$ cat src/rtl/surf_merge_pkg.sv
// ============================================================================
// Package  : surf_merge_pkg
// Brief    : Shared types and the enabled-SURF scan helper for the event merger.
// Revision : 1.0 - initial release
// ============================================================================
`default_nettype none

package surf_merge_pkg;

    typedef enum logic [1:0] {
        IDLE = 2'd0,
        HDR0 = 2'd1,
        HDR1 = 2'd2,
        DATA = 2'd3
    } state_t;

    localparam int HDR_BYTES = 2;
    localparam int MAX_SURF  = 32;
    localparam int IDX_W     = 5;

    typedef struct packed {
        logic             none_left;
        logic [IDX_W-1:0] idx;
    } next_t;

    // Lowest set index strictly above cur; cur = -1 yields the first set bit.
    function automatic next_t next_enabled(input logic [MAX_SURF-1:0] mask, input int cur);
        next_t r;
        r.none_left = 1'b1;
        r.idx       = '0;
        for (int i = MAX_SURF - 1; i >= 0; i--) begin
            if (mask[i] && (i > cur)) begin
                r.none_left = 1'b0;
                r.idx       = IDX_W'(i);
            end
        end
        return r;
    endfunction

endpackage

`default_nettype wire

$ cat src/rtl/surf_event_merger_if.sv
// ============================================================================
// Interface : surf_event_merger_if
// Brief     : Per-SURF input streams and merged output stream of the merger.
// Revision  : 1.0 - initial release
// ============================================================================
`default_nettype none

interface surf_event_merger_if #(
    parameter int NSURF = 7
);
    logic [8*NSURF-1:0] s_dout_tdata;
    logic [NSURF-1:0]   s_dout_tvalid;
    logic [NSURF-1:0]   s_dout_tlast;
    logic [NSURF-1:0]   s_dout_tready;
    logic [7:0]         m_ev_tdata;
    logic               m_ev_tvalid;
    logic               m_ev_tready;
    logic               m_ev_tlast;

    // master: the environment sourcing SURF bytes and sinking the merged stream
    modport master (
        output s_dout_tdata, s_dout_tvalid, s_dout_tlast, m_ev_tready,
        input  s_dout_tready, m_ev_tdata, m_ev_tvalid, m_ev_tlast
    );

    // slave: the merger itself
    modport slave (
        input  s_dout_tdata, s_dout_tvalid, s_dout_tlast, m_ev_tready,
        output s_dout_tready, m_ev_tdata, m_ev_tvalid, m_ev_tlast
    );
endinterface

`default_nettype wire

$ cat src/rtl/surf_event_merger.sv
// ============================================================================
// Module   : surf_event_merger
// Brief    : Merges one event from each enabled SURF into a framed byte stream
//            with an event-number header, and flags stalled SURFs.
// Revision : 1.0 - initial release
// ============================================================================
`default_nettype none

module surf_event_merger #(
    parameter int NSURF       = 7,
    parameter int TIMEOUT     = 65535,
    parameter int EVCNT_WIDTH = 16
) (
    input  wire logic                   aclk,
    input  wire logic                   aresetn,
    input  wire logic [NSURF-1:0]       surf_enable_i,
    input  wire logic                   err_clr_i,
    output logic      [NSURF-1:0]       err_o,
    output logic      [EVCNT_WIDTH-1:0] evcount_o,
    surf_event_merger_if.slave          bus
);
    import surf_merge_pkg::*;

    localparam int               c_SEL_W      = (NSURF > 1) ? $clog2(NSURF) : 1;
    localparam int               c_CNT_W      = $clog2(TIMEOUT + 1);
    localparam int               c_HDR_W      = 8 * HDR_BYTES;
    localparam logic [c_CNT_W-1:0] c_TIMEOUT    = c_CNT_W'(TIMEOUT);
    localparam logic [c_CNT_W-1:0] c_TIMEOUT_M1 = c_CNT_W'(TIMEOUT - 1);
    localparam logic [IDX_W-1:0] c_NSURF      = IDX_W'(NSURF);

    state_t                   r_state, w_state_nxt;
    logic [c_SEL_W-1:0]       r_sel, w_sel_nxt;
    logic [NSURF-1:0]         r_enable;
    logic [EVCNT_WIDTH-1:0]   r_evcount;
    logic [c_CNT_W-1:0]       r_stall_cnt;
    logic [NSURF-1:0]         r_err;
    logic [NSURF-1:0]         w_err_nxt;
    logic [7:0]               w_bytes [NSURF];
    logic [c_HDR_W-1:0]       w_hdr;
    next_t                    w_first, w_next;
    logic                     w_first_ok, w_next_ok;
    logic                     w_cur_valid, w_cur_last, w_in_hs, w_stall_hit;
    logic                     w_ld_en, w_ev_inc;

    generate
        for (genvar g = 0; g < NSURF; g++) begin : g_unpack
            assign w_bytes[g] = bus.s_dout_tdata[8*g +: 8];
        end
        if (EVCNT_WIDTH >= c_HDR_W) begin : g_hdr_full
            assign w_hdr = r_evcount[c_HDR_W-1:0];
        end else begin : g_hdr_pad
            assign w_hdr = {{(c_HDR_W - EVCNT_WIDTH){1'b0}}, r_evcount};
        end
    endgenerate

    assign w_first     = next_enabled(MAX_SURF'(surf_enable_i), -1);
    assign w_next      = next_enabled(MAX_SURF'(r_enable), int'(r_sel));
    assign w_first_ok  = !w_first.none_left && (w_first.idx < c_NSURF);
    assign w_next_ok   = !w_next.none_left && (w_next.idx < c_NSURF);
    assign w_cur_valid = bus.s_dout_tvalid[r_sel];
    assign w_cur_last  = bus.s_dout_tlast[r_sel];
    assign w_in_hs     = (r_state == DATA) && w_cur_valid && bus.m_ev_tready;
    assign w_stall_hit = (r_state == DATA) && !w_cur_valid && (r_stall_cnt == c_TIMEOUT_M1);

    always_comb begin
        w_state_nxt       = r_state;
        w_sel_nxt         = r_sel;
        w_ld_en           = 1'b0;
        w_ev_inc          = 1'b0;
        bus.m_ev_tvalid   = 1'b0;
        bus.m_ev_tdata    = 8'h00;
        bus.m_ev_tlast    = 1'b0;
        bus.s_dout_tready = '0;
        case (r_state)
            IDLE: begin
                if (w_first_ok && bus.s_dout_tvalid[w_first.idx[c_SEL_W-1:0]]) begin
                    w_state_nxt = HDR0;
                    w_sel_nxt   = w_first.idx[c_SEL_W-1:0];
                    w_ld_en     = 1'b1;
                end
            end
            HDR0: begin
                bus.m_ev_tvalid = 1'b1;
                bus.m_ev_tdata  = w_hdr[c_HDR_W-1 -: 8];
                if (bus.m_ev_tready) w_state_nxt = HDR1;
            end
            HDR1: begin
                bus.m_ev_tvalid = 1'b1;
                bus.m_ev_tdata  = w_hdr[7:0];
                if (bus.m_ev_tready) w_state_nxt = DATA;
            end
            DATA: begin
                bus.m_ev_tvalid          = w_cur_valid;
                bus.m_ev_tdata           = w_bytes[r_sel];
                bus.m_ev_tlast           = w_cur_last && !w_next_ok;
                bus.s_dout_tready[r_sel] = bus.m_ev_tready;
                // Intermediate SURF tlast only advances sel; it is not forwarded.
                if (w_in_hs && w_cur_last) begin
                    if (w_next_ok) begin
                        w_sel_nxt = w_next.idx[c_SEL_W-1:0];
                    end else begin
                        w_state_nxt = IDLE;
                        w_ev_inc    = 1'b1;
                    end
                end
            end
            default: w_state_nxt = IDLE;
        endcase
    end

    // A new stall flag takes priority over a coincident clear.
    assign w_err_nxt = (err_clr_i ? '0 : r_err) |
                       (w_stall_hit ? (NSURF'(1) << r_sel) : '0);

    always_ff @(posedge aclk or negedge aresetn) begin
        if (!aresetn) begin
            r_state     <= IDLE;
            r_sel       <= '0;
            r_enable    <= '0;
            r_evcount   <= '0;
            r_stall_cnt <= '0;
            r_err       <= '0;
        end else begin
            r_state <= w_state_nxt;
            r_sel   <= w_sel_nxt;
            r_err   <= w_err_nxt;
            if (w_ld_en)  r_enable  <= surf_enable_i;
            if (w_ev_inc) r_evcount <= r_evcount + 1'b1;
            if ((r_state != DATA) || w_in_hs || (w_sel_nxt != r_sel)) begin
                r_stall_cnt <= '0;
            end else if (!w_cur_valid && (r_stall_cnt != c_TIMEOUT)) begin
                r_stall_cnt <= r_stall_cnt + 1'b1;
            end
        end
    end

    assign err_o     = r_err;
    assign evcount_o = r_evcount;

endmodule

`default_nettype wire

$ cat src/flat_wrapper.sv
// flat-port wrapper written by rule: the top's interface ports become plain ports
module surf_event_merger_flat import surf_merge_pkg::*;
#(
    parameter int NSURF       = 7,
    parameter int TIMEOUT     = 65535,
    parameter int EVCNT_WIDTH = 16
)
  (aclk, aresetn, surf_enable_i, err_clr_i, err_o, evcount_o, bus_s_dout_tdata, bus_s_dout_tvalid, bus_s_dout_tlast, bus_m_ev_tready, bus_s_dout_tready, bus_m_ev_tdata, bus_m_ev_tvalid, bus_m_ev_tlast);
  surf_event_merger_if #(.NSURF(NSURF)) bus_i ();
  input  wire logic aclk;
  input  wire logic aresetn;
  input  wire logic [NSURF-1:0] surf_enable_i;
  input  wire logic err_clr_i;
  output logic      [NSURF-1:0] err_o;
  output logic      [EVCNT_WIDTH-1:0] evcount_o;
  input wire logic [$bits(bus_i.s_dout_tdata)-1:0] bus_s_dout_tdata;
  input wire logic [$bits(bus_i.s_dout_tvalid)-1:0] bus_s_dout_tvalid;
  input wire logic [$bits(bus_i.s_dout_tlast)-1:0] bus_s_dout_tlast;
  input wire logic [$bits(bus_i.m_ev_tready)-1:0] bus_m_ev_tready;
  output wire logic [$bits(bus_i.s_dout_tready)-1:0] bus_s_dout_tready;
  output wire logic [$bits(bus_i.m_ev_tdata)-1:0] bus_m_ev_tdata;
  output wire logic [$bits(bus_i.m_ev_tvalid)-1:0] bus_m_ev_tvalid;
  output wire logic [$bits(bus_i.m_ev_tlast)-1:0] bus_m_ev_tlast;
  assign bus_i.s_dout_tdata = bus_s_dout_tdata;
  assign bus_i.s_dout_tvalid = bus_s_dout_tvalid;
  assign bus_i.s_dout_tlast = bus_s_dout_tlast;
  assign bus_i.m_ev_tready = bus_m_ev_tready;
  assign bus_s_dout_tready = bus_i.s_dout_tready;
  assign bus_m_ev_tdata = bus_i.m_ev_tdata;
  assign bus_m_ev_tvalid = bus_i.m_ev_tvalid;
  assign bus_m_ev_tlast = bus_i.m_ev_tlast;
  surf_event_merger #(.NSURF(NSURF), .TIMEOUT(TIMEOUT), .EVCNT_WIDTH(EVCNT_WIDTH)) u_core (.aclk(aclk), .aresetn(aresetn), .surf_enable_i(surf_enable_i), .err_clr_i(err_clr_i), .err_o(err_o), .evcount_o(evcount_o), .bus(bus_i));
endmodule
$ cat config.mk
export PLATFORM = asap7
export DESIGN_NAME = surf_event_merger_flat
export DESIGN_NICKNAME = d
export VERILOG_FILES = /design/src/rtl/surf_merge_pkg.sv /design/src/rtl/surf_event_merger_if.sv /design/src/rtl/surf_event_merger.sv /design/src/flat_wrapper.sv
export SDC_FILE = /design/constraint.sdc
export NUM_CORES = 1
export LEC_CHECK = 0
export ABC_AREA = 1
export BUFFER_PORTS_ARGS = -buffer_cell BUFx2_ASAP7_75t_R
export CORE_ASPECT_RATIO = 1.25
export CORE_MARGIN = 1
export CORE_UTILIZATION = 50
export CORNER = TC
export DETAILED_ROUTE_END_ITERATION = 10
export HOLD_SLACK_MARGIN = 8.0
export PLACE_DENSITY = 0.73
export SLEW_MARGIN = 25
export SYNTH_ARGS = -nofsm -noshare
export SYNTH_HDL_FRONTEND = slang
export SYNTH_SLANG_ARGS = --single-unit
$ cat constraint.sdc
# times in ps, capacitances in fF
create_clock -name aclk -period 580 [get_ports aclk]
set_input_delay 116 -clock aclk [delete_from_list [all_inputs] [get_ports aclk]]
set_output_delay 116 -clock aclk [all_outputs]
set_load 10 [all_outputs]
==> results.md, run 1 <==
* Status: complete, no violations
* Vias per inst at between 6 and 7
* CTS tree: built
* Number of setup buffers added after CTS at 0
* Number of global-route vias before repair at slightly below 5000
* # IOs at around 120
* # diodes at 0
* Startpoint Class: flop
* Initial DRC Count at 107
* Crit path from: u_core.r_sel[0]
* Number of CTS-inserted buffers at 5
* Hold WS at 47.0 ps
* Fin Setup TNS at 0 ps
* Synth Warn # at 1
* Most common cell after layout, fill and taps aside: BUFx2
* H-tree lvl count at 2
* Worst vdd ir at roughly 3.2 mV
* CTS-repair resized insts at 0
* Synth cell types at 38
* Synthesized area per cell at about 0.12 sq um
* Hold Crit Class: input pin to async pin
* Crit share post-route at around nine tenths
* Filler instances at about 740
* Worst-Margin Slew at roughly 160 ps
* RD Place Congestion at around 0.62
* RSZ-0062 raised after global routing: no
* CTS Buffer Depth at 2
* Die width at approximately 12 um
* Clock transition at path regs at 30 ps
* Row count at 46
* Starting Density at between 50% and 60%
* Mapped Cells at between 500 and 600
* Placed cells at 756
* Port Buffers at between 100 and 150
* Max Slew Vio Count at 0
* Nets at between 700 and 800
* Static Leakage at around 0.057 uW
* Critical Path Sink Type: output pin
* Synthesized area at around 63 sq um
* Total Wirelength at about 1500 um
* HPWL Detailed at about 1200 um
* Setup WS post-layout at roughly 54 ps
* Arr. time, crit path at between 400 and 500 ps
* FMAX at about 1900 MHz
* Reg-to-reg startpoint: u_core.r_sel[0]
* Largest net degree at the start of global routing at just over 50
* Die Ht at between 10 and 15 um
* Most frequent cells in the layout: BUFx2, INVx1, NAND2x1, DFFASRHQNx1, TIEHIx1
* Post-DRT Antenna Nets at 0
* Core area at roughly 120 sq um
* DR WL/cell at roughly 1.9 um
* Utilization after layout at about three fifths
* Worst Skew at approximately 4.7 ps
* Synthesis-to-layout area growth at 22.3%
* Crit path max fanout at 19
* Pre-CTS setup slack at ~120 ps
* DRC at 0
* Slew HR at approximately half
* Asr flop ratio synth at 100%
* Final Non-Filler Cells at roughly 770
* Power per cell area at about 6700 nW/um^2
* Clk sinks at 50
* Synth Register Bits at 50
* GRT Total Usage at 10.3%
* Req. time, crit path at ~460 ps
* Pre-antenna DRT Iters at 4
* Share of cells above drive strength 1 at around a third
* Max-Cap Viols at 0
* Predominant post-synthesis flop cell: DFFASRHQNx1
* Global-route wire length before repair at between 2000 and 2500 um
* Post-route minimum period at ~530 ps
* Seq/Total Area, Yosys at a little under a third
* Setup CP Type: flop to output pin
* Final hold violations at 0
* Routed via count at slightly above 5000
* Setup violations, final at 0
* Post-CTS Hold Buffers at 0
* Clk root buf: BUFx4
* GRT Residual Overflow at 0
* Clock latency on the worst-skew pair at slightly above 60 ps
* Die area at between 150 and 200 sq um
## per-layer routing
metal | vias up | GRT usage (%) | wire length [um]
M5 | 0 | 4.01 | 98
M4 | 98 | 2.79 | 146
M1 | 1951 | - | -
M7 | - | 0 | 0
M2 | 2741 | 21.3 | 466
M3 | 341 | 22.1 | 755
M6 | 0 | 0 | 0
## cells in the mapped netlist, types with 4 or more instances
| library cell | number | area, sq um |
|---|---|---|
| DFFASRHQNx1 | 50 | 19.0 |
| AO22x1 | 21 | 2.76 |
| AO21x1 | 27 | 2.36 |
| AO221x1 | 8 | 1.17 |
| AOI21x1 | 31 | 3.62 |
| XOR2x2 | 14 | 2.25 |
| OR2x2 | 7 | 0.612 |
| BUFx2 | 8 | 0.583 |
| NAND3x1 | 10 | 1.60 |
| OAI21x1 | 32 | 3.73 |
| INVx1 | 76 | 3.32 |
| OA21x2 | 13 | 1.33 |
| OR3x1 | 8 | 0.700 |
| AND3x1 | 23 | 2.01 |
| OAI22x1 | 7 | 1.02 |
| AND2x2 | 25 | 2.19 |
| NOR2x2 | 6 | 0.875 |
| NOR2x1 | 44 | 3.85 |
| NOR3x1 | 6 | 0.962 |
| NAND2x1 | 59 | 5.16 |
| INVx2 | 4 | 0.233 |
## cells by family after synthesis
group                  count (synthesis)  synth area share, %
buffers and inverters                 97                 8.44
other                                  1               0.0697
AO/OA/AOI/OAI                        145                 26.7
flip-flops                            50                 30.2
AND/OR/NAND/NOR                      197                 30.4
XOR/XNOR                              16                 4.14
## state kept, by name, indices dropped and copies added (netlist names)
signal / count
u_core.r_enable: 6
u_core.evcount_o: 16
u_core.r_sel: 3
u_core.r_stall_cnt: 16
u_core.err_o: 7
u_core.r_state: 2
## through the flow
step,cell area [sq um],power [uW]
finish,76.7,514
global route,76.7,534
CTS,76.2,514
detailed placement,75.1,456
global placement,75.1,452
floorplan,64.9,409
## worst max-delay path, stage by stage (launching register included)
cell         delay, ps
DFFASRHQNx1         94
INVx2               43
NOR2x2              46
AO22x1              43
AO21x1              22
AND2x2              19
AO21x1              22
AO21x1              21
BUFx2               35
## final timing paths
path / to / slack [ps] / depth (start not counted)
worst max-delay path: bus_m_ev_tdata[4] / 54 / 8
worst min-delay path: u_core.r_stall_cnt[3] / 47 / 1
worst max register to register: u_core.evcount_o[11] / 138 / 10
worst min register to register: u_core.err_o[0] / 57 / 1
max in group asynchronous: u_core.evcount_o[0] / 477 / 2
min in group aclk: u_core.err_o[0] / 57 / 1
## power by group
part	internal, uW	switching, uW	total [uW]
Sequential	88.2	18.0	106
Clock	23.5	35.3	58.8
Combinational	122	227	349
Total	234	280	514
## final cells by class
type	count	area, sq um	area share [%]
Sequential cell	50	19.0	24.7
Timing Repair Buffer	126	9.68	12.6
Tap cell	92	2.68	3.50
Clock inverter	2	0.394	0.513
Clock buffer	6	0.685	0.893
Inverter	82	3.72	4.85
Tie cell	50	2.19	2.85
Multi-Input combinational cell	358	38.4	50.1
Note: power is estimated with default switching activity, not from simulation.
==> inputs of run 2 (changes only) <==
ABC_AREA = 0   (was 1)
CORE_MARGIN = not set   (was 1)
PLACE_DENSITY = 0.74   (was 0.73)
==> run 2 against run 1 <==
Critical path depth unchanged. Register-to-register slack better by 11 ps. Design area decreased by 10%. Die area shrank 9.6%. Maximum frequency fell by 0.93%. Combinational power is 19% higher. Highest routed layer unchanged. Non-clock buffer count did not move. Sequential power increased by 8%. Critical endpoint is now bus_m_ev_tlast. Count of clock-buffer cells in the layout is the same. Cell count decreased by 12%. Clock power barely moved.
==> results.md, run 2 <==
* Placed cells at 665 (was 756)
* Port Buffers at 120 (unchanged)
* Fin Setup TNS at 0 ps (unchanged)
* Max Slew Vio Count at 0 (unchanged)
* Number of CTS-inserted buffers at 5 (unchanged)
* Hold Crit Class: input pin to async pin (unchanged)
* Predominant post-synthesis flop cell: DFFASRHQNx1 (unchanged)
* Row count at 43 (was 46)
* Commonest cells post-synth: AO21x1, DFFASRHQNx1, INVx1 (was INVx1, NAND2x1, DFFASRHQNx1)
* RSZ-0062 raised after global routing: no (unchanged)
* GRT Residual Overflow at 0 (unchanged)
* Final Non-Filler Cells at 675 (was 766)
* Worst vdd ir at 6.02 mV (was 3.16 mV)
* Worst-Margin Slew at 110 ps (was 163 ps)
* HPWL Detailed at 1080 um (was 1230 um)
* Synthesis-to-layout area growth at 24.1% (was 22.3%)
* Vias per inst at 6.90 (was 6.70)
* Setup violations, final at 0 (unchanged)
* Final hold violations at 0 (unchanged)
* Synth Register Bits at 50 (unchanged)
* CTS-repair resized insts at 0 (unchanged)
* # diodes at 0 (unchanged)
* Worst reg2reg path depth at 8 (was 10)
* DR WL/cell at 1.96 um (was 1.92 um)
* Largest net degree at the start of global routing at 51 (unchanged)
* Post-CTS Hold Buffers at 0 (unchanged)
* Nets at 669 (was 754)
* Filler instances at 644 (was 744)
* Power per cell area at 8490 nW/um^2 (was 6700 nW/um^2)
* Main area contributors after synthesis: DFFASRHQNx1, AO21x1, AND2x2 (was DFFASRHQNx1, NAND2x1, NOR2x1)
* Die area at 158 sq um (was 174 sq um)
* Synth cell types at 36 (was 38)
* Biggest area consumer among synthesized cells: DFFASRHQNx1 (unchanged)
* Clk sinks at 50 (unchanged)
* Synthesized area per cell at 0.130 sq um (was 0.124 sq um)
* Area after DPL at 67.4 sq um (was 75.1 sq um)
* Synthesized area at 55.7 sq um (was 62.7 sq um)
* Utilization after layout at 63.3% (was 61.8%)
* Crit path max fanout at 24 (was 19)
* RD Place Congestion at 0.602 (was 0.624)
* Initial DRC Count at 216 (was 107)
* Reg-to-reg startpoint: u_core.r_sel[1] (was u_core.r_sel[0])
* H-tree lvl count at 2 (unchanged)
* FMAX at 1880 MHz (was 1900 MHz)
* Number of global-route vias before repair at 4481 (was 4870)
* Req. time, crit path at 464 ps (about the same)
* Most frequent cells in the layout: BUFx2, AO21x1, DFFASRHQNx1, TIEHIx1, INVx1 (was BUFx2, INVx1, NAND2x1, DFFASRHQNx1, TIEHIx1)
* GRT Total Usage at 10.2% (was 10.3%)
* Pre-antenna DRT Iters at 4 (unchanged)
* Most common cell after layout, fill and taps aside: BUFx2 (unchanged)
* CTS tree: built (unchanged)
* Post-DRT Antenna Nets at 0 (unchanged)
* Max-Cap Viols at 0 (unchanged)
* R2R Path End: u_core.evcount_o[15] (was u_core.evcount_o[11])
* Starting Density at 51.0% (was 50.6%)
* Share of cells above drive strength 1 at 39.6% (was 31.5%)
* Clk root buf: BUFx4 (unchanged)
* Startpoint Class: flop (unchanged)
* Setup CP Type: flop to output pin (unchanged)
* Die width at 11.4 um (was 12.0 um)
* Routed via count at 4658 (was 5131)
* Status: complete, no violations (unchanged)
* Mapped Cells at 429 (was 506)
* Crit share post-route at 91.5% (was 90.7%)
* Worst Skew at 4.55 ps (was 4.74 ps)
* CTS Buffer Depth at 2 (unchanged)
* Seq/Total Area, Yosys at 34.1% (was 30.2%)
* R2R setup slack at 149 ps (was 138 ps)
* Most common cell in the synthesized netlist: AO21x1 (was INVx1)
* Slew HR at 65.7% (was 49.0%)
* Post-route minimum period at 531 ps (was 526 ps)
* Arr. time, crit path at 415 ps (was 410 ps)
* Core area at 109 sq um (was 124 sq um)
* Die Ht at 13.8 um (was 14.5 um)
* Static Leakage at 0.0515 uW (was 0.0572 uW)
* Clock latency on the worst-skew pair at 60 ps (about the same)
* Clock transition at path regs at 30 ps (about the same)
* Top cell type's share of synthesized area at 34.1% (was 30.2%)
* Total Wirelength at 1330 um (was 1470 um)
* # IOs at 121 (unchanged)
* Critical Path Sink Type: output pin (unchanged)
* Number of setup buffers added after CTS at 0 (unchanged)
* DRC at 0 (unchanged)
* Asr flop ratio synth at 100% (unchanged)
* Global-route wire length before repair at 2110 um (was 2350 um)
* Post-layout instance area at 69.1 sq um (was 76.7 sq um)
* Synth Warn # at 1 (unchanged)
-- run 2: cell types whose count changed after synthesis, sizes merged, moves of 13 or more --
cell,before,now
OAI21,32,7
AO21,29,56
XOR2,16,3
NAND2,62,12
AOI21,31,9
INV,82,50
AND2,26,44
NOR2,50,16
XNOR2,0,18
-- run 2: stage by stage --
step | hold WS (ps) | worst slack [ps] | total power [uW]
3_5_place_dp | 58.9 | 125 | 528
5_1_grt | 44.8 | 33.9 | 606
6_report | 46.8 | 49.1 | 586
2_1_floorplan | 56.2 | 159 | 468
3_3_place_gp | 58.0 | 126 | 525
4_1_cts | 57.7 | 55.5 | 585
-- run 2: how the worst max path moves through the flow --
stage / start / end / depth (start not counted)
2_1_floorplan: u_core.r_sel[0] / bus_m_ev_tdata[5] / 9
3_3_place_gp: u_core.r_sel[1] / bus_m_ev_tlast / 8
3_5_place_dp: u_core.r_sel[1] / bus_m_ev_tlast / 8
4_1_cts: u_core.r_sel[1] / bus_m_ev_tlast / 8
5_1_grt: u_core.r_sel[1] / bus_m_ev_tlast / 8
6_report: u_core.r_sel[1] / bus_m_ev_tlast / 8
-- run 2: logic make-up (layout without fill, tap and decap cells) --
group | count (synthesis) | after routing | share of synthesized area (%)
AO/OA/AOI/OAI | 137 | 137 | 27.9
XOR/XNOR | 21 | 21 | 6.21
buffers and inverters | 73 | 184 | 7.60
flip-flops | 50 | 50 | 34.1
other | 1 | 50 | 0.0786
AND/OR/NAND/NOR | 147 | 147 | 24.2
-- run 2: where the power goes --
group	switching, uW	leakage (uW)	internal (uW)
combinational	259	0.0427	155
sequential	21.5	0.00778	92.6
clock	35.1	0.00105	23.5
-- run 2: routing by layer --
layer  vias to the layer above  track usage (%)  wire length, um  part of all wire [%]
M1                        1761                -                -                     -
M2                        2463             21.4              436                    33
M3                         325             20.6              650                    49
M4                         109             2.90              127                   9.6
M5                           0             5.28              111                   8.4
M6                           0                0                0                     0
M7                           -                0                0                     0
-- run 2: critical path: stages, from the launching register on --
cell and delay, ps:
DFFASRHQNx1 60, BUFx3 38, INVx1 52, AND2x4 41
AOI221x1 20, AO221x1 55, OR3x1 37, INVx1 9
BUFx2 37
-- run 2: layout make-up --
| class | instances | area [sq um] | area share, % |
|---|---|---|---|
| Sequential cell | 50 | 19.0 | 27.4 |
| Clock inverter | 2 | 0.394 | 0.570 |
| Tie cell | 50 | 2.19 | 3.17 |
| Timing Repair Buffer | 126 | 9.68 | 14.0 |
| Clock buffer | 6 | 0.685 | 0.992 |
| Multi-Input combinational cell | 305 | 32.4 | 47.0 |
| Tap cell | 86 | 2.51 | 3.63 |
| Inverter | 50 | 2.22 | 3.21 |
==> inputs of run 3 (changes only) <==
CORE_MARGIN = 1.5   (was not set)
HOLD_SLACK_MARGIN = 6.0   (was 8.0)
==> run 3 against run 2 <==
Global-route usage is 1.0 points lower. Design area is 0.13% lower. Worst setup slack worse by 8.5 ps. Register-to-register slack worse by 7 ps. Cell count stayed put. Flip-flop and latch count stayed put. Critical path depth stayed put. First-iteration DRC count is 55% lower. Clock skew is 1.1 ps lower. Via count is 0.19% higher. Utilization is 0.080 points lower. Critical path type unchanged. Largest cell class unchanged.
==> results.md, run 3 (synthesis results as in run 2) <==
* Post-route minimum period at 539 ps (was 531 ps)
* Slowest Stage Delay on Critical Path at 61 ps (was 60 ps)
* Routed via count at 4667 (was 4658)
* Port Buffers at 120 (unchanged)
* CTS-repair resized insts at 0 (unchanged)
* R2R setup slack at 142 ps (was 149 ps)
* CTS tree: built (unchanged)
* Post-layout instance area at 69.0 sq um (was 69.1 sq um)
* Register Area at 19.0 sq um (unchanged)
* Number of setup buffers added after CTS at 0 (unchanged)
* Arr. time, crit path at 423 ps (was 415 ps)
* Worst-Margin Slew at 108 ps (was 110 ps)
* Synthesis-to-layout area growth at 23.9% (was 24.1%)
* Fin Setup TNS at 0 ps (unchanged)
* Total Wirelength at 1400 um (was 1330 um)
* Critical Path Sink Type: output pin (unchanged)
* FMAX at 1850 MHz (was 1880 MHz)
* Power per cell area at 8520 nW/um^2 (was 8490 nW/um^2)
* Slew HR at 66.1% (was 65.7%)
* Die Ht at 14.8 um (was 13.8 um)
* HPWL Detailed at 1160 um (was 1080 um)
* Crit path max fanout at 24 (unchanged)
* Largest net degree at the start of global routing at 51 (unchanged)
* Crit share post-route at 93.0% (was 91.5%)
* Family with the most delay on the worst path: buffers and inverters (unchanged)
* Status: complete, no violations (unchanged)
* Global-route wire length before repair at 2160 um (was 2110 um)
* Starting Density at 51.0% (unchanged)
* Core area at 109 sq um (unchanged)
* Slowest library cell on the worst path: DFFASRHQNx1 (unchanged)
* Number of global-route vias before repair at 4500 (was 4481)
* Nets at 669 (unchanged)
* Die area at 184 sq um (was 158 sq um)
* Placed cells at 665 (unchanged)
* Setup violations, final at 0 (unchanged)
* DRC at 0 (unchanged)
* M2 GRT Util at 19.2% (was 21.4%)
* GRT Total Usage at 9.18% (was 10.2%)
* Most common cell after layout, fill and taps aside: BUFx2 (unchanged)
* Area after DPL at 67.4 sq um (unchanged)
* Initial DRC Count at 97 (was 216)
* Clk sinks at 50 (unchanged)
* Post-DRT Antenna Nets at 0 (unchanged)
* Die width at 12.4 um (was 11.4 um)
* R2R Path End: u_core.evcount_o[14] (was u_core.evcount_o[15])
* Clock transition at path regs at 28 ps (was 30 ps)
* Critical Path, Cell by Cell: BUFx3, INVx1, AND2x4, AOI221x1, AO221x1, OR3x1, INVx1, BUFx2 (unchanged)
* Vias per inst at 6.91 (was 6.90)
* Worst reg2reg path depth at 8 (unchanged)
* H-tree lvl count at 2 (unchanged)
* CP endpoint: bus_m_ev_tlast (unchanged)
* Clock latency on the worst-skew pair at 60 ps (about the same)
* Pre-antenna DRT Iters at 4 (unchanged)
* Share of cells above drive strength 1 at 39.6% (unchanged)
* Crit path from: u_core.r_sel[1] (unchanged)
* Hold Crit Class: input pin to async pin (unchanged)
* M4 capacity usage during global routing at 2.51% (was 2.90%)
* CP Depth at 8 (unchanged)
* Multi-input logic area at 32.4 sq um (unchanged)
* Final Non-Filler Cells at 675 (unchanged)
* Worst vdd ir at 5.38 mV (was 6.02 mV)
* CP dominant cell by count: INVx1 (unchanged)
* CTS Buffer Depth at 2 (unchanged)
* Worst path bufs/invs at 4 (unchanged)
* Number of CTS-inserted buffers at 5 (unchanged)
* # IOs at 121 (unchanged)
* Most used routing layer: M2 (unchanged)
* Static Leakage at 0.0513 uW (was 0.0515 uW)
* Req. time, crit path at 464 ps (about the same)
* DR WL/cell at 2.07 um (was 1.96 um)
* Max-Cap Viols at 0 (unchanged)
* Startpoint Class: flop (unchanged)
* Final hold violations at 0 (unchanged)
* Max Slew Vio Count at 0 (unchanged)
* M3 Usage GRT at 18.9% (was 20.6%)
* Post-CTS Hold Buffers at 0 (unchanged)
* Reg-to-reg startpoint: u_core.r_sel[1] (unchanged)
* Worst Skew at 3.48 ps (was 4.55 ps)
* RSZ-0062 raised after global routing: no (unchanged)
* Row count at 43 (unchanged)
* # diodes at 0 (unchanged)
* Most frequent cells in the layout: BUFx2, AO21x1, DFFASRHQNx1, TIEHIx1, INVx1 (unchanged)
* Filler instances at 661 (was 644)
* Clk root buf: BUFx4 (unchanged)
* GRT Residual Overflow at 0 (unchanged)
* Setup CP Type: flop to output pin (unchanged)
* RD Place Congestion at 0.567 (was 0.602)
-- run 3: power breakdown --
part           switching, uW  internal, uW
sequential              21.7          92.6
combinational            260           155
clock                   34.7          23.5
-- run 3: layout make-up --
type | count | share of cell area, %
clock buffers | 6 | 0.994
clock inverters | 2 | 0.571
inverters | 50 | 3.21
multi-input cells | 305 | 47.0
flip-flops and latches | 50 | 27.5
well taps | 86 | 3.64
tie cells | 50 | 3.17
repair buffers | 126 | 13.9
-- run 3: through the flow --
step / util, % / total power, uW / worst slack [ps] / hold slack, ps
final: 63.2 / 587 / 40.6 / 53.8
after detailed placement: 61.8 / 529 / 115 / 58.8
after floorplan: - / 468 / 159 / 56.2
after global placement: 61.8 / 526 / 122 / 58.2
after CTS: 62.8 / 586 / 46.0 / 57.6
after global routing: 63.2 / 608 / 27.1 / 51.4
-- run 3: layer usage --
| metal | up-vias | routed length, um |
|---|---|---|
| M4 | 96 | 125 |
| M5 | 0 | 128 |
| M1 | 1764 | - |
| M3 | 291 | 685 |
| M7 | - | 0 |
| M2 | 2516 | 458 |
| M6 | 0 | 0 |
-- run 3: worst register-to-register path: cells and delay by family, from the launching register on --
family	cells	stage delay [ps]
simple gates	4	219
buf+inv	2	97
compound gates	1	30
xor+xnor	1	14
flops	1	61
-- run 3: how the worst min path moves through the flow --
stage,end,slack (ps),cells past startpoint
after floorplan,u_core.r_stall_cnt[15],56,1
after global placement,u_core.r_stall_cnt[15],58,1
after detailed placement,u_core.r_stall_cnt[15],59,1
after CTS,u_core.r_stall_cnt[15],58,1
after global routing,u_core.r_stall_cnt[10],51,1
final,u_core.r_stall_cnt[10],54,1
